## src/rtl/fetch_unit.sv

```systemverilog
//------------------------------------------------------------------------------
// Module   : fetch_unit (with package fetch_unit_pkg)
// Purpose  : Pipelined instruction fetch. Holds the fetch PC, issues in-order
//            imem read requests (up to MAX_OUTST in flight), buffers returned
//            instructions with their PC in a fetch queue drained by decode,
//            and retargets/flushes on redirect.
// Ports    : clk, rst (async, active-high)
//            imem_req_vld/imem_req_rdy/imem_req  - read request channel
//            imem_rsp_vld/imem_rsp_rdy/imem_rsp  - read response channel
//            redirect_vld/redirect_pc            - fetch retarget
//            instr_vld/instr_rdy/instr/instr_pc  - decode channel
// Revision : 1.0 - initial release
//------------------------------------------------------------------------------
`default_nettype none

package fetch_unit_pkg;
  localparam logic [1:0] MEM_READ = 2'b00;

  typedef struct packed {
    logic [1:0]  mtype;
    logic [31:0] addr;
    logic [1:0]  len;
    logic [31:0] data;
  } mem_pkt_t;
endpackage

module fetch_unit
  import fetch_unit_pkg::*;
#(
  parameter int unsigned     XLEN      = 32,
  parameter logic [XLEN-1:0] RST_PC    = 32'h0000_0000,
  parameter int unsigned     FQ_DEPTH  = 4,
  parameter int unsigned     MAX_OUTST = 2
) (
  input  logic            clk,
  input  logic            rst,
  output logic            imem_req_vld,
  input  logic            imem_req_rdy,
  output mem_pkt_t        imem_req,
  input  logic            imem_rsp_vld,
  output logic            imem_rsp_rdy,
  input  mem_pkt_t        imem_rsp,
  input  logic            redirect_vld,
  input  logic [XLEN-1:0] redirect_pc,
  output logic            instr_vld,
  input  logic            instr_rdy,
  output logic [31:0]     instr,
  output logic [XLEN-1:0] instr_pc
);

  localparam int unsigned OPW = (MAX_OUTST > 1) ? $clog2(MAX_OUTST) : 1;
  localparam int unsigned OCW = $clog2(MAX_OUTST + 1);
  localparam int unsigned QPW = $clog2(FQ_DEPTH);
  localparam int unsigned QCW = $clog2(FQ_DEPTH + 1);

  logic [XLEN-1:0] r_fetch_pc;

  // In-flight PC FIFO: remembers which PC each outstanding response belongs to.
  logic [XLEN-1:0] r_of_pc [MAX_OUTST];
  logic [OPW-1:0]  r_of_wr;
  logic [OPW-1:0]  r_of_rd;
  logic [OCW-1:0]  r_outst;
  logic [OCW-1:0]  r_drop_cnt;

  // Fetch queue of {pc, instr}.
  logic [XLEN-1:0] r_fq_pc    [FQ_DEPTH];
  logic [31:0]     r_fq_instr [FQ_DEPTH];
  logic [QPW-1:0]  r_fq_wr;
  logic [QPW-1:0]  r_fq_rd;
  logic [QCW-1:0]  r_occ;

  logic            w_credit;
  logic            w_req_hs;
  logic            w_rsp_hs;
  logic            w_fq_push;
  logic            w_dec_hs;
  logic [OCW-1:0]  w_outst_nxt;
  logic            w_unused_bits;

  function automatic logic [OPW-1:0] of_inc(input logic [OPW-1:0] p);
    return (32'(p) == MAX_OUTST - 1) ? '0 : p + 1'b1;
  endfunction

  // Every in-flight request owns a queue slot, so a response always has room
  // and the response channel never needs back-pressure.
  assign w_credit     = (32'(r_occ) + 32'(r_outst)) < FQ_DEPTH;
  assign imem_req_vld = !rst && !redirect_vld && (32'(r_outst) < MAX_OUTST) && w_credit;
  assign imem_rsp_rdy = !rst;
  assign w_req_hs     = imem_req_vld && imem_req_rdy;
  // A response with nothing outstanding is a protocol violation; ignore it.
  assign w_rsp_hs     = imem_rsp_vld && imem_rsp_rdy && (r_outst != '0);
  // Responses owed to pre-redirect requests (or arriving during a redirect)
  // are discarded instead of queued.
  assign w_fq_push    = w_rsp_hs && !redirect_vld && (r_drop_cnt == '0);
  assign instr_vld    = (r_occ != '0) && !redirect_vld;
  assign w_dec_hs     = instr_vld && instr_rdy;
  assign w_outst_nxt  = r_outst + OCW'(w_req_hs) - OCW'(w_rsp_hs);

  assign instr        = r_fq_instr[r_fq_rd];
  assign instr_pc     = r_fq_pc[r_fq_rd];

  always_comb begin
    imem_req       = '0;
    imem_req.mtype = MEM_READ;
    imem_req.addr  = 32'(r_fetch_pc);
    imem_req.len   = 2'b00;
  end

  assign w_unused_bits = &{1'b0, imem_rsp.mtype, imem_rsp.addr, imem_rsp.len, redirect_pc[1:0]};

  always_ff @(posedge clk or posedge rst) begin
    if (rst) begin
      r_fetch_pc <= RST_PC;
      r_of_wr    <= '0;
      r_of_rd    <= '0;
      r_outst    <= '0;
      r_drop_cnt <= '0;
      r_fq_wr    <= '0;
      r_fq_rd    <= '0;
      r_occ      <= '0;
    end else begin
      if (w_req_hs) begin
        r_of_wr    <= of_inc(r_of_wr);
        r_fetch_pc <= r_fetch_pc + XLEN'(4);
      end
      if (w_rsp_hs) begin
        r_of_rd <= of_inc(r_of_rd);
      end
      r_outst <= w_outst_nxt;
      if (redirect_vld) begin
        // No request handshakes in a redirect cycle, so this cannot collide
        // with the +4 update above.
        r_fetch_pc <= {redirect_pc[XLEN-1:2], 2'b00};
        r_drop_cnt <= w_outst_nxt;
        r_fq_wr    <= '0;
        r_fq_rd    <= '0;
        r_occ      <= '0;
      end else begin
        if (w_rsp_hs && (r_drop_cnt != '0)) begin
          r_drop_cnt <= r_drop_cnt - OCW'(1);
        end
        if (w_fq_push) begin
          r_fq_wr <= r_fq_wr + QPW'(1);
        end
        if (w_dec_hs) begin
          r_fq_rd <= r_fq_rd + QPW'(1);
        end
        r_occ <= r_occ + QCW'(w_fq_push) - QCW'(w_dec_hs);
      end
    end
  end

  // Storage arrays need no reset: validity is tracked by the pointers/counts.
  always_ff @(posedge clk) begin
    if (w_req_hs) begin
      r_of_pc[r_of_wr] <= r_fetch_pc;
    end
    if (w_fq_push) begin
      r_fq_pc[r_fq_wr]    <= r_of_pc[r_of_rd];
      r_fq_instr[r_fq_wr] <= imem_rsp.data;
    end
  end

endmodule

`default_nettype wire

```

## config.mk

```make
export PLATFORM = ihp-sg13g2
export DESIGN_NAME = fetch_unit
export DESIGN_NICKNAME = d
export VERILOG_FILES = /design/src/rtl/fetch_unit.sv
export SDC_FILE = /design/constraint.sdc
export NUM_CORES = 1
export LEC_CHECK = 0
export ABC_AREA = 1
export BUFFER_PORTS_ARGS = -buffer_cell sg13g2_buf_4
export CAP_MARGIN = 15
export CELL_PAD_IN_SITES_DETAIL_PLACEMENT = 0
export CELL_PAD_IN_SITES_GLOBAL_PLACEMENT = 1
export CORE_MARGIN = 20
export CORE_UTILIZATION = 46
export DETAILED_ROUTE_END_ITERATION = 6
export PLACE_DENSITY = 0.87
export SYNTH_ARGS = -nofsm -noshare
export SYNTH_HDL_FRONTEND = slang
export SYNTH_SLANG_ARGS = --single-unit
```

## constraint.sdc

```tcl
create_clock -name clk -period 4.1 [get_ports clk]
set_input_delay 1.23 -clock clk [delete_from_list [all_inputs] [get_ports clk]]
set_output_delay 1.23 -clock clk [all_outputs]
set_load 0.01 [all_outputs]
```

## ihp-sg13g2_excerpts/config.mk

```make
# Some lines of ihp-sg13g2/config.mk
# The design's config.mk overrides what is set with ?=.
export DONT_USE_CELLS += \
sg13g2_lgcp_1 \
sg13g2_sighold \
sg13g2_slgcp_1 \
sg13g2_dfrbp_2
export CORE_MARGIN ?= 17.5
export PLACE_DENSITY ?= 0.65
export MIN_ROUTING_LAYER    ?= Metal2
export MAX_ROUTING_LAYER    ?= Metal5
```

## ihp-sg13g2_excerpts/tech.lef

```lef
# Some lines of ihp-sg13g2/lef/sg13g2_tech.lef
LAYER Metal2
  TYPE ROUTING ;
  DIRECTION VERTICAL ;
  PITCH 0.48 ;
  WIDTH 0.20 ;
END Metal2
LAYER Metal3
  TYPE ROUTING ;
  DIRECTION HORIZONTAL ;
  PITCH 0.42 ;
  WIDTH 0.20 ;
END Metal3
LAYER Metal4
  TYPE ROUTING ;
  DIRECTION VERTICAL ;
  PITCH 0.48 ;
  WIDTH 0.20 ;
END Metal4
LAYER Metal5
  TYPE ROUTING ;
  DIRECTION HORIZONTAL ;
  PITCH 0.42 ;
  WIDTH 0.20 ;
END Metal5
# Some lines of ihp-sg13g2/lef/sg13g2_stdcell.lef
SITE CoreSite
  CLASS CORE ;
  SIZE 0.48 BY 3.78 ;
END CoreSite
```

## ihp-sg13g2_excerpts/setRC.tcl

```tcl
# Some lines of ihp-sg13g2/setRC.tcl
# kohm/um and pF/um, for estimates until the routed wires are extracted.
set_layer_rc -layer Metal2 -resistance 2.53519E-03 -capacitance 1.69121E-04
set_layer_rc -layer Metal3 -resistance 1.54329E-03 -capacitance 1.82832E-04
set_layer_rc -layer Metal4 -resistance 6.31424E-04 -capacitance 1.66454E-04
set_layer_rc -layer Metal5 -resistance 6.84051E-04 -capacitance 8.57431E-05
set_wire_rc -signal -resistance 2.07259E-03 -capacitance 1.73072E-04
set_wire_rc -clock -resistance 2.48603E-03 -capacitance 1.44812E-04
```

## ihp-sg13g2_excerpts/cells.lib

```liberty
/* Parts of the Liberty data used for synthesis and timing (excerpt, values as in the source).
   Cells: for some kinds of gate, the type with the most instances after synthesis of run 1. Some
   cells of the worst setup path after synthesis of run 1 are included. Delay tables are given for
   some arcs of that path. Further tables are examples, with their first few index points only.
   Everything else is left out. */
/* ihp-sg13g2/lib/sg13g2_stdcell_typ_1p20V_25C.lib */
library (sg13g2_stdcell_typ_1p20V_25C) {
  delay_model : table_lookup;
  capacitive_load_unit (1,pf);
  leakage_power_unit : "1pW";
  time_unit : "1ns";
  voltage_unit : "1V";
  nom_temperature : 25;
  nom_voltage : 1.2;
  operating_conditions (sg13g2_stdcell_typ_1p20V_25C) {
    process : 1;
    temperature : 25;
    voltage : 1.2;
  }
  power_lut_template (POWER_7x7ds1) {
    variable_1 : input_transition_time;
    variable_2 : total_output_net_capacitance;
  }
  lu_table_template (TIMING_DELAY_7x7ds1) {
    variable_1 : input_net_transition;
    variable_2 : total_output_net_capacitance;
  }
  power_lut_template (passive_POWER_7x1ds1) {
    variable_1 : input_transition_time;
  }
  cell (sg13g2_a21oi_1) {
    area : 9.072;
    cell_leakage_power : 114.477;
    pin (Y) {
      direction : "output";
      function : "!((A1*A2)+B1)";
    }
    pin (A1) {
      direction : "input";
      capacitance : 0.00301392;
    }
    pin (A2) {
      direction : "input";
      capacitance : 0.00304949;
    }
    pin (B1) {
      direction : "input";
      capacitance : 0.00287829;
    }
  }
  cell (sg13g2_buf_1) {
    area : 7.2576;
    cell_leakage_power : 110.317;
    pin (X) {
      direction : "output";
      function : "A";
    }
    pin (A) {
      direction : "input";
      capacitance : 0.00226339;
    }
  }
  cell (sg13g2_dfrbpq_1) {
    area : 48.9888;
    cell_leakage_power : 510.516;
    pin (Q) {
      direction : "output";
      function : "IQ";
    }
    pin (CLK) {
      direction : "input";
      capacitance : 0.00276968;
      internal_power () {
        rise_power (passive_POWER_7x1ds1) {
          index_1 ("0.0186, 0.0966");
          values ( \
            "0.0110468, 0.0106605" \
          );
        }
      }
    }
    pin (D) {
      direction : "input";
      capacitance : 0.00141962;
    }
    pin (RESET_B) {
      direction : "input";
      capacitance : 0.00508666;
    }
    ff (IQ,IQN) {
      clear : "RESET_B'";
      clocked_on : "CLK";
      next_state : "D";
    }
  }
  cell (sg13g2_inv_1) {
    area : 5.4432;
    pin (Y) {
      direction : "output";
      function : "!(A)";
      timing () {
        related_pin : "A";
        timing_sense : negative_unate;
        timing_type : combinational;
        cell_rise (TIMING_DELAY_7x7ds1) {
          index_1 ("0.0186, 0.0966, 0.174, 0.3294, 0.6408, 1.263, 2.5074");
          index_2 ("0.001, 0.0234, 0.039, 0.0648, 0.108, 0.18, 0.3");
          values ( \
            "0.0205647, 0.0848969, 0.128137, 0.199515, 0.318905, 0.518173, 0.849492", \
            "0.0398334, 0.127379, 0.172342, 0.243951, 0.363448, 0.563548, 0.894211", \
            "0.0494593, 0.16103, 0.211237, 0.285953, 0.405855, 0.604919, 0.93662", \
            "0.06145, 0.213087, 0.276414, 0.363301, 0.491278, 0.693125, 1.02497", \
            "0.0755205, 0.288689, 0.374069, 0.487653, 0.64212, 0.86334, 1.20383", \
            "0.0904964, 0.386189, 0.508826, 0.663145, 0.869187, 1.1435, 1.52963", \
            "0.103076, 0.507299, 0.680755, 0.904929, 1.19043, 1.56201, 2.05537" \
          );
        }
      }
    }
    pin (A) {
      direction : "input";
      capacitance : 0.00286745;
    }
  }
  cell (sg13g2_nand2_1) {
    area : 7.2576;
    cell_leakage_power : 81.2456;
    pin (Y) {
      direction : "output";
      function : "!(A*B)";
      timing () {
        related_pin : "A";
        timing_sense : negative_unate;
        timing_type : combinational;
        cell_fall (TIMING_DELAY_7x7ds1) {
          index_1 ("0.0186, 0.0966, 0.174, 0.3294, 0.6408, 1.263, 2.5074");
          index_2 ("0.001, 0.0234, 0.039, 0.0648, 0.108, 0.18, 0.3");
          values ( \
            "0.0301493, 0.124142, 0.187883, 0.29313, 0.469409, 0.762919, 1.25192", \
            "0.0529312, 0.165599, 0.230177, 0.335584, 0.511926, 0.805905, 1.2946", \
            "0.0657727, 0.201198, 0.27019, 0.377409, 0.55381, 0.84744, 1.33675", \
            "0.083334, 0.257155, 0.338092, 0.455491, 0.636576, 0.930417, 1.41947", \
            "0.108238, 0.339725, 0.442995, 0.58445, 0.789091, 1.09727, 1.58804", \
            "0.142924, 0.458353, 0.594399, 0.778627, 1.03151, 1.38982, 1.91688", \
            "0.191579, 0.617376, 0.80621, 1.05328, 1.38733, 1.84044, 2.47157" \
          );
        }
      }
      internal_power () {
        related_pin : "B";
        rise_power (POWER_7x7ds1) {
          index_1 ("0.0186, 0.0966, 0.174");
          index_2 ("0.001, 0.0234, 0.039");
          values ( \
            "0.00191815, 0.00206323, 0.00203896", \
            "0.00176814, 0.00192937, 0.00193448", \
            "0.00188254, 0.00186873, 0.00190522" \
          );
        }
      }
    }
    pin (A) {
      direction : "input";
      capacitance : 0.00288593;
    }
    pin (B) {
      direction : "input";
      capacitance : 0.00297812;
    }
  }
  cell (sg13g2_nor4_1) {
    area : 10.8864;
    pin (Y) {
      direction : "output";
      function : "!(A+B+C+D)";
      timing () {
        related_pin : "C";
        timing_sense : negative_unate;
        timing_type : combinational;
        cell_rise (TIMING_DELAY_7x7ds1) {
          index_1 ("0.0186, 0.0966, 0.174, 0.3294, 0.6408, 1.263, 2.5074");
          index_2 ("0.001, 0.0234, 0.039, 0.0648, 0.108, 0.18, 0.3");
          values ( \
            "0.0976314, 0.364548, 0.54786, 0.850522, 1.35733, 2.20188, 3.60953", \
            "0.121566, 0.390387, 0.574334, 0.877756, 1.38513, 2.22972, 3.63807", \
            "0.138547, 0.414868, 0.598958, 0.902999, 1.41077, 2.25563, 3.66303", \
            "0.163263, 0.464243, 0.65016, 0.954189, 1.46602, 2.3075, 3.71508", \
            "0.196513, 0.553397, 0.750414, 1.06015, 1.56927, 2.41505, 3.82401", \
            "0.248166, 0.692321, 0.918785, 1.25439, 1.78005, 2.62844, 4.03674", \
            "0.331906, 0.897811, 1.17703, 1.5711, 2.1554, 3.04668, 4.46944" \
          );
        }
      }
    }
    pin (A) {
      direction : "input";
      capacitance : 0.00298675;
    }
    pin (B) {
      direction : "input";
      capacitance : 0.003003;
    }
    pin (C) {
      direction : "input";
      capacitance : 0.00297233;
    }
    pin (D) {
      direction : "input";
      capacitance : 0.00283259;
    }
  }
  cell (sg13g2_o21ai_1) {
    area : 9.072;
    cell_leakage_power : 126.64;
    pin (Y) {
      direction : "output";
      function : "!((A1+A2)*B1)";
    }
    pin (A1) {
      direction : "input";
      capacitance : 0.00337155;
    }
    pin (A2) {
      direction : "input";
      capacitance : 0.0033406;
    }
    pin (B1) {
      direction : "input";
      capacitance : 0.00320963;
    }
  }
}
```

# --- Use of the excerpt's cells after synthesis of run 1 ---
synth_cell_usage:
  columns: ["lib_cell", "n", "area_um2"]
  rows:
  - ["dfrbpq_1", 351, 17195.1]
  - ["nand2_1", 321, 2329.7]
  - ["o21ai_1", 183, 1660.2]
  - ["a21oi_1", 170, 1542.2]
  - ["buf_1", 157, 1139.4]
  - ["inv_1", 77, 419.1]
  - ["nor4_1", 1, 10.9]
  - ["types not in the excerpt (20)", 360, 4882.7]
  - ["all cells", 1620, 29179.4]

# --- Worst setup path after synthesis of run 1, arc by arc ---
# OpenSTA, ideal clock, no wires.
synth_path_start:
  path_kind: "input -> output"
  port_arrival_ns: 1.2300
synth_path_arcs:
  columns: ["lib_cell", "pins", "edges", "input_transition_ns", "output_load_pF", "cell_delay_ns", "out_arrival_ns"]
  rows:
  - ["inv_1", "A->Y", "fall->rise", 0.0000, 0.2352, 0.6597, 1.8897]
  - ["nand2_1", "A->Y", "rise->fall", 0.9511, 0.0030, 0.1494, 2.0392]
  - ["nor4_1", "C->Y", "fall->rise", 0.1386, 0.0129, 0.2761, 2.3152]
synth_capture:
  arrival_ns: 2.3152
  t_required_ns: 2.8700
  path_slack_ns: 0.5548

==> impl_results.html, run 1 <==
<table>
<tr><th>Metric</th><th>Value</th></tr>
<tr><th colspan="2">Clocking</th></tr>
<tr><td>Clock latency on the worst-skew pair</td><td>0.32 ns</td></tr>
<tr><td>Root buffer cell</td><td>sg13g2_buf_8</td></tr>
<tr><td>Post CTS Setup Buffer Count</td><td>0</td></tr>
<tr><td>H-tree depth</td><td>3</td></tr>
<tr><td>Clock slew at the register clock pins of the worst setup and hold paths</td><td>0.03 ns</td></tr>
<tr><td>Total clock sinks</td><td>351</td></tr>
<tr><td>Clock tree from TritonCTS</td><td>done</td></tr>
<tr><td>Total of cells resized after clock tree synthesis</td><td>0</td></tr>
<tr><td>Number of buffers added by the clock tree synthesis step</td><td>53</td></tr>
<tr><td>CTS hold repair buffers</td><td>0</td></tr>
<tr><td>Clk buf depth</td><td>3</td></tr>
<tr><th colspan="2">Finish</th></tr>
<tr><td>Layout overhead on the synthesized area</td><td>25.1%</td></tr>
<tr><td>Antenna diodes</td><td>0</td></tr>
<tr><td>Net count, final</td><td>2298</td></tr>
<tr><td>Cell area after layout</td><td>36500 µm²</td></tr>
<tr><td>End-of-flow core utilization</td><td>59.1%</td></tr>
<tr><td>Fraction of final layout cells with drive strength greater than 1</td><td>10.8%</td></tr>
<tr><td>Final non-filler cell total</td><td>2195</td></tr>
<tr><th colspan="2">Global routing</th></tr>
<tr><td>Antenna violations before repair</td><td>0</td></tr>
<tr><td>Global-route congestion overflow total</td><td>0</td></tr>
<tr><td>Total routing resource utilization after global routing</td><td>8.19%</td></tr>
<tr><td>Vias in the first global route</td><td>12900</td></tr>
<tr><td>Maximum number of pins on one net before global-route repair</td><td>9</td></tr>
<tr><td>Global-route wire length before repair</td><td>84.5 mm</td></tr>
<tr><th colspan="2">Detailed routing</th></tr>
<tr><td>Drt initial violations</td><td>450</td></tr>
<tr><td>Remaining number of nets flagged by the antenna check after routing</td><td>0</td></tr>
<tr><td>First-pass DRT Iterations</td><td>4</td></tr>
<tr><td>Remaining DRCs</td><td>0</td></tr>
<tr><td>Vias</td><td>12000</td></tr>
<tr><td>Vias per inst</td><td>5.49</td></tr>
<tr><td>Drt wl/cell</td><td>24.6 µm</td></tr>
<tr><td>Wire length after detailed routing</td><td>54.1 mm</td></tr>
<tr><th colspan="2">Yosys</th></tr>
<tr><td>Ranking of synthesized cells by area</td><td>sg13g2_dfrbpq_1, sg13g2_mux2_1, sg13g2_nand2_1, sg13g2_o21ai_1, sg13g2_a21oi_1</td></tr>
<tr><td>Fraction of the mapped netlist area in compound gates</td><td>14.4%</td></tr>
<tr><td>Combinational family with the most area after synthesis</td><td>compound AO/OA/AOI/OAI gates</td></tr>
<tr><td>Most frequent cells after synthesis</td><td>sg13g2_dfrbpq_1, sg13g2_nand2_1, sg13g2_o21ai_1, sg13g2_a21oi_1, sg13g2_buf_1</td></tr>
<tr><td>Xor/xnor cell area share of the yosys netlist</td><td>0.846%</td></tr>
<tr><td>Area share of the largest cell type after synthesis</td><td>58.9%</td></tr>
<tr><td>Cell taking the most area after synthesis</td><td>sg13g2_dfrbpq_1</td></tr>
<tr><td>Sequential area share after synthesis</td><td>58.9%</td></tr>
<tr><td>Commonest register cell after synthesis</td><td>sg13g2_dfrbpq_1</td></tr>
<tr><td>Mux contribution to synthesized area</td><td>9.33%</td></tr>
<tr><td>Total of flip-flops plus latches after synthesis</td><td>351</td></tr>
<tr><td>Post-synthesis share of cell area spent on and, or, nand and nor gates</td><td>10.9%</td></tr>
<tr><td>Most frequently used cell type in the post-synthesis netlist</td><td>sg13g2_dfrbpq_1</td></tr>
<tr><td>Synthesized area</td><td>29200 µm²</td></tr>
<tr><td>Count of unique library cells instantiated by Yosys</td><td>27</td></tr>
<tr><td>Syn avg cell area</td><td>18.0 µm²</td></tr>
<tr><td>Count of yosys warnings during synthesis</td><td>1</td></tr>
<tr><td>Instance count of the mapped netlist</td><td>1620</td></tr>
<tr><th colspan="2">Power</th></tr>
<tr><td>Total power density per cell area</td><td>299 nW/µm²</td></tr>
<tr><td>Worst supply voltage drop on vdd</td><td>3.51 mV</td></tr>
<tr><td>Static Leak</td><td>1.82 µW</td></tr>
<tr><th colspan="2">Setup path</th></tr>
<tr><td>R2r worst-path depth</td><td>16</td></tr>
<tr><td>CP arrival</td><td>2.14 ns</td></tr>
<tr><td>Critical path class</td><td>input pin to primary output</td></tr>
<tr><td>Reg-to-Reg End</td><td>r_fetch_pc[31]</td></tr>
<tr><td>Critical Path Sink Type</td><td>primary output</td></tr>
<tr><td>Maximum fanout encountered on the critical timing path</td><td>7</td></tr>
<tr><td>Slack of the worst reg-to-reg path</td><td>0.85 ns</td></tr>
<tr><td>Setup crit start kind</td><td>input pin</td></tr>
<tr><td>Worst R2R Start</td><td>r_fetch_pc[2]</td></tr>
<tr><td>Data required time of the worst path</td><td>2.87 ns</td></tr>
<tr><th colspan="2">Floorplan</th></tr>
<tr><td>Die width</td><td>292 µm</td></tr>
<tr><td>Die Area</td><td>85200 µm²</td></tr>
<tr><td>I/O pins</td><td>241</td></tr>
<tr><td>Vert. Die Dim</td><td>292 µm</td></tr>
<tr><td>Tap Count</td><td>0</td></tr>
<tr><td>Standard-cell row count</td><td>65</td></tr>
<tr><td>Area of the core</td><td>61800 µm²</td></tr>
<tr><td>Initial Utilization</td><td>47.2%</td></tr>
<tr><th colspan="2">Timing</th></tr>
<tr><td>Fin crit period</td><td>3.37 ns</td></tr>
<tr><td>Part of the cycle the worst path needs</td><td>82.2%</td></tr>
<tr><td>Relative slew slack</td><td>86.7%</td></tr>
<tr><td>Number of hold violations in the final report</td><td>0</td></tr>
<tr><td>Endpoints failing setup</td><td>0</td></tr>
<tr><td>Fin. max-slew vios</td><td>0</td></tr>
<tr><td>Setup skew after layout</td><td>0.00864 ns</td></tr>
<tr><td>Fin Setup TNS</td><td>0 ns</td></tr>
<tr><td>Worst Max-Slew Pin Slew</td><td>0.334 ns</td></tr>
<tr><td>Max-fanout violation count</td><td>0</td></tr>
<tr><td>Peak Freq</td><td>297 MHz</td></tr>
<tr><td>Unrepaired setup endpoints after global routing</td><td>false</td></tr>
<tr><th colspan="2">Status</th></tr>
<tr><td>Result of the run</td><td>completed</td></tr>
<tr><th colspan="2">Placement</th></tr>
<tr><td>Placed insts</td><td>2137</td></tr>
<tr><td>Number of buffer cells added on primary ports</td><td>162</td></tr>
<tr><td>Detailed placer's ending HPWL</td><td>42.0 mm</td></tr>
<tr><td>Post-Place Cell Area</td><td>34100 µm²</td></tr>
<tr><td>Placer congestion estimate</td><td>0.545</td></tr>
<tr><th colspan="2">Min path</th></tr>
<tr><td>End of the worst hold path</td><td>r_of_pc[1][2]</td></tr>
<tr><td>Worst hold path startpoint</td><td>r_of_pc[1][2]</td></tr>
<tr><td>Cells on Worst Hold Path</td><td>2</td></tr>
<tr><td>Worst hold-check path type</td><td>flip-flop to flip-flop</td></tr>
<tr><th colspan="2">Job</th></tr>
<tr><td>Reported max-cap violation count</td><td>0</td></tr>
</table>
==> state kept, by name, summed over array words and instances (netlist names), 2 cells and up <==
name and flops:
r_fetch_pc 30, r_fq_rd 2, r_outst 2, r_fq_wr 2, r_fq_instr 128, r_fq_pc 120, r_occ 3, r_drop_cnt 2
r_of_pc 60
==> power by group <==
group          internal, µW  switching [µW]
logic                  1010            1220
registers              5590             265
clock network          1850             983
==> worst max-delay path, stage by stage <==
cell and delay (ns):
sg13g2_buf_4 0.06, sg13g2_inv_1 0.11, sg13g2_buf_1 0.21, sg13g2_nand2_1 0.09, sg13g2_nor4_1 0.26, sg13g2_buf_4 0.18
==> logic make-up (layout without fill, tap and decap cells) <==
group,after synthesis,after routing
compound gates,445,445
simple gates,414,414
flops,351,351
buf+inv,241,470
mux,150,150
xor+xnor,17,17
other cells,2,348
==> worst max path at each step <==
stage / to / startpoint / depth (start not counted)
global route: r_fetch_pc[31] / r_fetch_pc[2] / 16
detailed placement: imem_req_vld / rst / 6
finish: imem_req_vld / rst / 6
floorplan: imem_req_vld / rst / 3
global placement: imem_req_vld / rst / 6
CTS: imem_req_vld / rst / 6
==> routing by layer <==
layer	track usage, %	wire length, µm
Metal3	14.2	25600
Metal2	18.9	28000
Metal5	0	9
Metal4	0.0455	431
==> metrics by stage <==
step,total power (µW),hold WS (ns),setup slack (ns)
after floorplan,7090,0.268,0.555
after global placement,8100,0.277,0.720
after detailed placement,8160,0.281,0.695
after CTS,11000,0.289,0.692
after global routing,11400,0.298,0.509
final,10900,0.285,0.730
==> placed cells by master (no fill, tap or decap), types with 3 or more instances in the layout <==
cell,instances
sg13g2_nand4_1,4
sg13g2_inv_1,78
sg13g2_mux2_1,150
sg13g2_nor3_1,4
sg13g2_tiehi,308
sg13g2_inv_2,5
sg13g2_a21oi_1,170
sg13g2_nand2b_1,4
sg13g2_nor3_2,6
sg13g2_buf_8,9
sg13g2_o21ai_1,183
sg13g2_nor2_1,47
sg13g2_nand3_1,15
sg13g2_buf_4,163
sg13g2_a22oi_1,91
sg13g2_nand3b_1,6
sg13g2_buf_2,3
sg13g2_tielo,40
sg13g2_buf_1,164
sg13g2_buf_16,48
sg13g2_dfrbpq_1,351
sg13g2_nand2_1,321
sg13g2_xnor2_1,16
==> final cells by class <==
type,instances,area (µm²)
clock inverter,1,5.44
multi-input combinational,1026,10300
inverter,82,455
timing repair buffer,330,3580
fill,3145,25300
sequential,351,17200
tie,348,2530
clock buffer,57,2390
No activity file was read; power rests on OpenSTA's default activity.
==> inputs of run 2 (changes only) <==
==> constraint.sdc (replaced) <==
create_clock -name clk -period 3.4 [get_ports clk]
set_input_delay 1.02 -clock clk [delete_from_list [all_inputs] [get_ports clk]]
set_output_delay 1.02 -clock clk [all_outputs]
set_load 0.01 [all_outputs]
==> run 2 against run 1 <==
Net effect:
- sequential power is 20% higher
- utilization is 0.14 points higher
- global-route usage is 0.067 points lower
- worst hold slack hardly changed
- first-iteration DRC count is 6.4% higher
- register-to-register slack worse by 0.52 ns
- clock power is 20% higher
- largest power group unchanged
- combinational power is 21% higher
- via count is 1.4% lower
- critical endpoint is now r_fetch_pc[31]
- design area is 0.24% higher
==> impl_results.html, run 2 (synthesis results as in run 1) <==
<table>
<tr><th>Metric</th><th>Value</th></tr>
<tr><th colspan="2">Power</th></tr>
<tr><td>Static Leak</td><td>1.81 µW</td></tr>
<tr><td>Worst supply voltage drop on vdd</td><td>12.6 mV</td></tr>
<tr><td>Total power density per cell area</td><td>360 nW/µm²</td></tr>
<tr><th colspan="2">Finish</th></tr>
<tr><td>Largest reg by FF count</td><td>r_fq_instr</td></tr>
<tr><td>Storage cell area</td><td>17200 µm²</td></tr>
<tr><td>End-of-flow core utilization</td><td>59.2%</td></tr>
<tr><td>Largest registers</td><td>r_fq_instr x128, r_fq_pc x120, r_of_pc x60</td></tr>
<tr><td>Most frequent cells in the layout</td><td>sg13g2_dfrbpq_1, sg13g2_nand2_1, sg13g2_tiehi</td></tr>
<tr><td>Most frequent standard cell in the layout excluding fill and tap cells</td><td>sg13g2_dfrbpq_1</td></tr>
<tr><td>Number of filler instances in the final layout</td><td>3172</td></tr>
<tr><td>Layout overhead on the synthesized area</td><td>25.4%</td></tr>
<tr><td>Number of flip-flops under the largest register name</td><td>128</td></tr>
<tr><td>Cell area after layout</td><td>36600 µm²</td></tr>
<tr><td>Fraction of final layout cells with drive strength greater than 1</td><td>11.0%</td></tr>
<tr><td>Multi-input gate area</td><td>10300 µm²</td></tr>
<tr><td>Antenna diodes</td><td>0</td></tr>
<tr><td>Net count, final</td><td>2307</td></tr>
<tr><th colspan="2">Clocking</th></tr>
<tr><td>Root buffer cell</td><td>sg13g2_buf_8</td></tr>
<tr><td>Post CTS Setup Buffer Count</td><td>0</td></tr>
<tr><td>Clock tree from TritonCTS</td><td>done</td></tr>
<tr><td>Number of buffers added by the clock tree synthesis step</td><td>53</td></tr>
<tr><td>H-tree depth</td><td>3</td></tr>
<tr><td>CTS hold repair buffers</td><td>0</td></tr>
<tr><td>Clk buf depth</td><td>3</td></tr>
<tr><td>Clock slew at the register clock pins of the worst setup and hold paths</td><td>0.03 ns</td></tr>
<tr><td>Total of cells resized after clock tree synthesis</td><td>0</td></tr>
<tr><td>Total clock sinks</td><td>351</td></tr>
<tr><td>Clock latency on the worst-skew pair</td><td>0.32 ns</td></tr>
<tr><th colspan="2">Global routing</th></tr>
<tr><td>Global-route wire length before repair</td><td>83.8 mm</td></tr>
<tr><td>Antenna violations before repair</td><td>0</td></tr>
<tr><td>Routing usage on Metal3</td><td>14.2%</td></tr>
<tr><td>Most utilized layer in the global route result</td><td>Metal2</td></tr>
<tr><td>Maximum number of pins on one net before global-route repair</td><td>9</td></tr>
<tr><td>Total routing resource utilization after global routing</td><td>8.12%</td></tr>
<tr><td>Vias in the first global route</td><td>12800</td></tr>
<tr><td>Global-route track usage on Metal2</td><td>18.6%</td></tr>
<tr><td>Global-route congestion overflow total</td><td>0</td></tr>
<tr><td>Metal4 layer usage reported by global route</td><td>0%</td></tr>
<tr><th colspan="2">Floorplan</th></tr>
<tr><td>Die width</td><td>292 µm</td></tr>
<tr><td>Area of the core</td><td>61800 µm²</td></tr>
<tr><td>Vert. Die Dim</td><td>292 µm</td></tr>
<tr><td>Standard-cell row count</td><td>65</td></tr>
<tr><td>Die Area</td><td>85200 µm²</td></tr>
<tr><td>I/O pins</td><td>241</td></tr>
<tr><td>Initial Utilization</td><td>47.2%</td></tr>
<tr><td>Tap Count</td><td>0</td></tr>
<tr><th colspan="2">Detailed routing</th></tr>
<tr><td>Vias</td><td>11900</td></tr>
<tr><td>Remaining DRCs</td><td>0</td></tr>
<tr><td>Wire length after detailed routing</td><td>53.6 mm</td></tr>
<tr><td>Vias per inst</td><td>5.39</td></tr>
<tr><td>Remaining number of nets flagged by the antenna check after routing</td><td>0</td></tr>
<tr><td>Amount of wire on Metal4 after detailed routing</td><td>611 µm</td></tr>
<tr><td>Post-route Metal2 wirelength</td><td>27.4 mm</td></tr>
<tr><td>Routed Metal3 length</td><td>25.6 mm</td></tr>
<tr><td>Drt wl/cell</td><td>24.3 µm</td></tr>
<tr><td>Drt initial violations</td><td>479</td></tr>
<tr><td>First-pass DRT Iterations</td><td>4</td></tr>
<tr><th colspan="2">Placement</th></tr>
<tr><td>Detailed placer's ending HPWL</td><td>41.9 mm</td></tr>
<tr><td>Placer congestion estimate</td><td>0.544</td></tr>
<tr><td>Number of buffer cells added on primary ports</td><td>162</td></tr>
<tr><td>Setup Slack @ Placement</td><td>0.362 ns</td></tr>
<tr><td>Post-Place Cell Area</td><td>34200 µm²</td></tr>
<tr><th colspan="2">Setup path</th></tr>
<tr><td>Data required time of the worst path</td><td>3.61 ns</td></tr>
<tr><td>Critical Path Sink Type</td><td>flip-flop</td></tr>
<tr><td>Slack of the worst reg-to-reg path</td><td>0.33 ns</td></tr>
<tr><td>Chain of cells forming the critical path</td><td>nand2_2 -&gt; nor3_2 -&gt; nand4_1 -&gt; nor3_2 -&gt; nand4_1 -&gt; nor3_2 -&gt; nand4_1 -&gt; nor3_2 -&gt; nand4_1 -&gt; nor3_2 -&gt; nand3_1 -&gt; nor3_2 -&gt; nand2_2 -&gt; nand2_1 -&gt; nand3_1 -&gt; nand2_1</td></tr>
<tr><td>Slowest cell on crit path</td><td>sg13g2_nand4_1</td></tr>
<tr><td>Setup crit start kind</td><td>flip-flop</td></tr>
<tr><td>Critical path's largest stage delay</td><td>0.29 ns</td></tr>
<tr><td>Library cell appearing most often on the critical path</td><td>sg13g2_nor3_2</td></tr>
<tr><td>Critical path class</td><td>flip-flop to flip-flop</td></tr>
<tr><td>CP arrival</td><td>3.28 ns</td></tr>
<tr><td>Maximum fanout encountered on the critical timing path</td><td>6</td></tr>
<tr><th colspan="2">Timing</th></tr>
<tr><td>Number of hold violations in the final report</td><td>0</td></tr>
<tr><td>Fin crit period</td><td>3.07 ns</td></tr>
<tr><td>Setup skew after layout</td><td>0.00757 ns</td></tr>
<tr><td>Max-fanout violation count</td><td>0</td></tr>
<tr><td>Endpoints failing setup</td><td>0</td></tr>
<tr><td>Relative slew slack</td><td>88.4%</td></tr>
<tr><td>Peak Freq</td><td>325 MHz</td></tr>
<tr><td>Setup ws final</td><td>0.326 ns</td></tr>
<tr><td>Worst Max-Slew Pin Slew</td><td>0.290 ns</td></tr>
<tr><td>Unrepaired setup endpoints after global routing</td><td>false</td></tr>
<tr><td>Fin. max-slew vios</td><td>0</td></tr>
<tr><td>Part of the cycle the worst path needs</td><td>90.4%</td></tr>
<tr><td>Fin Setup TNS</td><td>0 ns</td></tr>
<tr><th colspan="2">Min path</th></tr>
<tr><td>Worst hold-check path type</td><td>flip-flop to flip-flop</td></tr>
<tr><th colspan="2">Job</th></tr>
<tr><td>Reported max-cap violation count</td><td>0</td></tr>
<tr><th colspan="2">Status</th></tr>
<tr><td>Result of the run</td><td>completed</td></tr>
</table>
[run 2: critical path: cells and delay by family (launching register included)]
kind             cells  cell delay, ns
flip-flops           1            0.28
AND/OR/NAND/NOR     16            2.66
[run 2: path summary, 6_finish.rpt]
kind,start,end,depth (start not counted)
max,r_fetch_pc[2],r_fetch_pc[31],16
min,r_of_pc[0][25],r_of_pc[0][25],2
max reg2reg,r_fetch_pc[2],r_fetch_pc[31],16
min reg2reg,r_of_pc[0][25],r_of_pc[0][25],2
max in group asynchronous,rst,r_fetch_pc[3],5
min in group asynchronous,rst,r_fetch_pc[20],3
[run 2: per-layer routing]
layer   vias up  share of wire [%]
Metal3      117                 48
Metal2     5181                 51
Metal1     6574                  -
Metal5        -             0.0037
Metal4        2                1.1
[run 2: layout make-up]
| class | instances | share of cell area, % |
|---|---|---|
| multi-input combinational | 1026 | 28.3 |
| clock buffer | 57 | 6.53 |
| sequential | 351 | 47.0 |
| inverter | 82 | 1.24 |
| clock inverter | 1 | 0.0149 |
| tie | 348 | 6.90 |
| timing repair buffer | 339 | 10.0 |
[run 2: where the power goes]
part,switching [µW],internal (µW)
combinational,1480,1220
sequential,315,6750
clock,1170,2230
total,2960,10200
[run 2: stage by stage]
step,hold WS [ns],power [µW],std cells
2_1_floorplan,0.268,8550,1966
3_3_place_gp,0.277,9770,2146
3_5_place_dp,0.281,9840,2146
4_1_cts,0.289,13300,2204
5_1_grt,0.296,13700,2204
6_report,0.285,13200,2204
==> inputs of run 3 (changes only) <==
--- a/config.mk
+++ b/config.mk
@@ -6,14 +6,15 @@
 export NUM_CORES = 1
 export LEC_CHECK = 0
 export ABC_AREA = 1
-export BUFFER_PORTS_ARGS = -buffer_cell sg13g2_buf_4
+export BUFFER_PORTS_ARGS = -buffer_cell sg13g2_buf_2
 export CAP_MARGIN = 15
 export CELL_PAD_IN_SITES_DETAIL_PLACEMENT = 0
 export CELL_PAD_IN_SITES_GLOBAL_PLACEMENT = 1
+export CORE_ASPECT_RATIO = 1.75
 export CORE_MARGIN = 20
-export CORE_UTILIZATION = 46
+export CORE_UTILIZATION = 30
 export DETAILED_ROUTE_END_ITERATION = 6
-export PLACE_DENSITY = 0.87
+export PLACE_DENSITY = 0.63
 export SYNTH_ARGS = -nofsm -noshare
 export SYNTH_HDL_FRONTEND = slang
 export SYNTH_SLANG_ARGS = --single-unit
==> run 3 against run 2 <==
Net effect:
- register-to-register slack better by 0.30 ns
- largest cell class unchanged
- global-route usage down 1.9 points
- power up 0.62%
- critical endpoint is now instr[25]
- fmax up 6.1%
==> impl_results.html, run 3 (synthesis results as in run 1) <==
<table>
<tr><th>Metric</th><th>Value</th></tr>
<tr><th colspan="2">Finish</th></tr>
<tr><td>Fraction of final layout cells with drive strength greater than 1</td><td>11.8%</td></tr>
<tr><td>Layout overhead on the synthesized area</td><td>23.8%</td></tr>
<tr><td>Number of flip-flops under the largest register name</td><td>128</td></tr>
<tr><td>Net count, final</td><td>2322</td></tr>
<tr><td>Largest reg by FF count</td><td>r_fq_instr</td></tr>
<tr><td>Most frequent standard cell in the layout excluding fill and tap cells</td><td>sg13g2_dfrbpq_1</td></tr>
<tr><td>Antenna diodes</td><td>0</td></tr>
<tr><td>Most frequent cells in the layout</td><td>sg13g2_dfrbpq_1, sg13g2_nand2_1, sg13g2_tiehi</td></tr>
<tr><td>Largest registers</td><td>r_fq_instr x128, r_fq_pc x120, r_of_pc x60</td></tr>
<tr><th colspan="2">Clocking</th></tr>
<tr><td>H-tree depth</td><td>3</td></tr>
<tr><td>Number of buffers added by the clock tree synthesis step</td><td>53</td></tr>
<tr><td>Clk buf depth</td><td>3</td></tr>
<tr><td>Clock latency on the worst-skew pair</td><td>0.28 ns</td></tr>
<tr><td>Total of cells resized after clock tree synthesis</td><td>0</td></tr>
<tr><td>Clock slew at the register clock pins of the worst setup and hold paths</td><td>0.02 ns</td></tr>
<tr><td>CTS hold repair buffers</td><td>0</td></tr>
<tr><td>Post CTS Setup Buffer Count</td><td>0</td></tr>
<tr><td>Total clock sinks</td><td>351</td></tr>
<tr><td>Root buffer cell</td><td>sg13g2_buf_16</td></tr>
<tr><td>Clock tree from TritonCTS</td><td>done</td></tr>
<tr><th colspan="2">Timing</th></tr>
<tr><td>Max-fanout violation count</td><td>0</td></tr>
<tr><td>Setup skew after layout</td><td>0.0114 ns</td></tr>
<tr><td>Worst Max-Slew Pin Slew</td><td>0.378 ns</td></tr>
<tr><td>Part of the cycle the worst path needs</td><td>85.2%</td></tr>
<tr><td>Fin Setup TNS</td><td>0 ns</td></tr>
<tr><td>Relative slew slack</td><td>84.9%</td></tr>
<tr><td>Setup ws final</td><td>0.503 ns</td></tr>
<tr><td>Unrepaired setup endpoints after global routing</td><td>false</td></tr>
<tr><td>Fin crit period</td><td>2.90 ns</td></tr>
<tr><td>Number of hold violations in the final report</td><td>0</td></tr>
<tr><td>Peak Freq</td><td>345 MHz</td></tr>
<tr><td>Fin. max-slew vios</td><td>0</td></tr>
<tr><td>Endpoints failing setup</td><td>0</td></tr>
<tr><th colspan="2">Status</th></tr>
<tr><td>Result of the run</td><td>completed</td></tr>
<tr><th colspan="2">Min path</th></tr>
<tr><td>Worst hold-check path type</td><td>flip-flop to flip-flop</td></tr>
<tr><td>Worst hold path startpoint</td><td>r_of_pc[1][2]</td></tr>
<tr><td>End of the worst hold path</td><td>r_of_pc[1][2]</td></tr>
<tr><td>Cells on Worst Hold Path</td><td>2</td></tr>
<tr><th colspan="2">Global routing</th></tr>
<tr><td>Vias in the first global route</td><td>13300</td></tr>
<tr><td>Antenna violations before repair</td><td>0</td></tr>
<tr><td>Global-route congestion overflow total</td><td>0</td></tr>
<tr><td>Global-route wire length before repair</td><td>91.4 mm</td></tr>
<tr><td>Maximum number of pins on one net before global-route repair</td><td>9</td></tr>
<tr><td>Total routing resource utilization after global routing</td><td>6.26%</td></tr>
<tr><th colspan="2">Floorplan</th></tr>
<tr><td>Area of the core</td><td>96000 µm²</td></tr>
<tr><td>I/O pins</td><td>241</td></tr>
<tr><td>Tap Count</td><td>0</td></tr>
<tr><td>Die width</td><td>276 µm</td></tr>
<tr><td>Standard-cell row count</td><td>108</td></tr>
<tr><td>Vert. Die Dim</td><td>453 µm</td></tr>
<tr><td>Initial Utilization</td><td>30.4%</td></tr>
<tr><td>Die Area</td><td>125000 µm²</td></tr>
<tr><th colspan="2">Setup path</th></tr>
<tr><td>CP arrival</td><td>1.88 ns</td></tr>
<tr><td>Data required time of the worst path</td><td>2.38 ns</td></tr>
<tr><td>Worst R2R Start</td><td>r_fetch_pc[2]</td></tr>
<tr><td>Maximum fanout encountered on the critical timing path</td><td>8</td></tr>
<tr><td>Slack of the worst reg-to-reg path</td><td>0.63 ns</td></tr>
<tr><td>Setup crit start kind</td><td>flip-flop</td></tr>
<tr><td>Critical Path Sink Type</td><td>primary output</td></tr>
<tr><td>Critical path class</td><td>flip-flop to primary output</td></tr>
<tr><td>R2r worst-path depth</td><td>16</td></tr>
<tr><td>Reg-to-Reg End</td><td>r_fetch_pc[30]</td></tr>
<tr><th colspan="2">Detailed routing</th></tr>
<tr><td>First-pass DRT Iterations</td><td>4</td></tr>
<tr><td>Vias per inst</td><td>5.49</td></tr>
<tr><td>Remaining number of nets flagged by the antenna check after routing</td><td>0</td></tr>
<tr><td>Remaining DRCs</td><td>0</td></tr>
<tr><td>Drt initial violations</td><td>440</td></tr>
<tr><td>Wire length after detailed routing</td><td>59.4 mm</td></tr>
<tr><td>Drt wl/cell</td><td>26.8 µm</td></tr>
<tr><td>Vias</td><td>12200</td></tr>
<tr><th colspan="2">Power</th></tr>
<tr><td>Worst supply voltage drop on vdd</td><td>5.75 mV</td></tr>
<tr><td>Static Leak</td><td>3.92 µW</td></tr>
<tr><td>Total power density per cell area</td><td>367 nW/µm²</td></tr>
<tr><th colspan="2">Placement</th></tr>
<tr><td>Setup Slack @ Placement</td><td>0.580 ns</td></tr>
<tr><td>Placer congestion estimate</td><td>0.540</td></tr>
<tr><td>Number of buffer cells added on primary ports</td><td>162</td></tr>
<tr><td>Detailed placer's ending HPWL</td><td>46.2 mm</td></tr>
<tr><th colspan="2">Job</th></tr>
<tr><td>Reported max-cap violation count</td><td>0</td></tr>
</table>
## run 3: area by class of cell
type,instances,area [µm²]
Timing Repair Buffer,354,3020
Fill cell,6050,59900
Multi-Input combinational cell,1026,10300
Clock buffer,57,2590
Sequential cell,351,17200
Clock inverter,1,5.44
Tie cell,348,2530
Inverter,82,455
## run 3: report_power, final
part | switching, µW | internal, µW | total (µW)
Clock | 1250 | 2440 | 3690
Combinational | 1510 | 1000 | 2510
Sequential | 300 | 6750 | 7050
Total | 3060 | 10200 | 13200
## run 3: per-stage QoR
stage / instance area [µm²] / std cells / hold slack [ns] / power [µW] / util, %
2_1_floorplan: 31700 / 1966 / 0.268 / 8550 / -
3_3_place_gp: 33600 / 2161 / 0.277 / 9640 / 34.9
3_5_place_dp: 33600 / 2161 / 0.280 / 9700 / 34.9
4_1_cts: 36100 / 2219 / 0.289 / 13400 / 37.6
5_1_grt: 36100 / 2219 / 0.298 / 13900 / 37.6
6_report: 36100 / 2219 / 0.284 / 13200 / 37.6
## run 3: per-layer routing
layer   share of wire, %  vias to the layer above  GRT usage (%)  wire length (µm)
Metal5                 0                        -              0                 0
Metal3                44                       77           9.77             25900
Metal1                 -                     6615              -                 -
Metal2                55                     5486           15.9             32900
Metal4              0.99                        0              0               589
## run 3: worst max-delay path by stage
stage | start | end | slack [ns]
global route | r_fq_rd[0] | instr[23] | 0.24
floorplan | rst | imem_req_vld | 0.27
finish | r_fq_rd[0] | instr[25] | 0.50
global placement | r_fetch_pc[2] | r_fetch_pc[31] | 0.59
CTS | r_fq_rd[0] | instr[23] | 0.37
detailed placement | rst | r_of_pc[1][9] | 0.58
## run 3: worst max-delay path, cell delays in order, from the launching register on
cell and delay [ns]:
sg13g2_dfrbpq_1 0.26, sg13g2_inv_1 0.34, sg13g2_buf_1 0.27, sg13g2_buf_1 0.22, sg13g2_buf_1 0.18, sg13g2_nand2_1 0.07, sg13g2_a22oi_1 0.13, sg13g2_buf_2 0.12
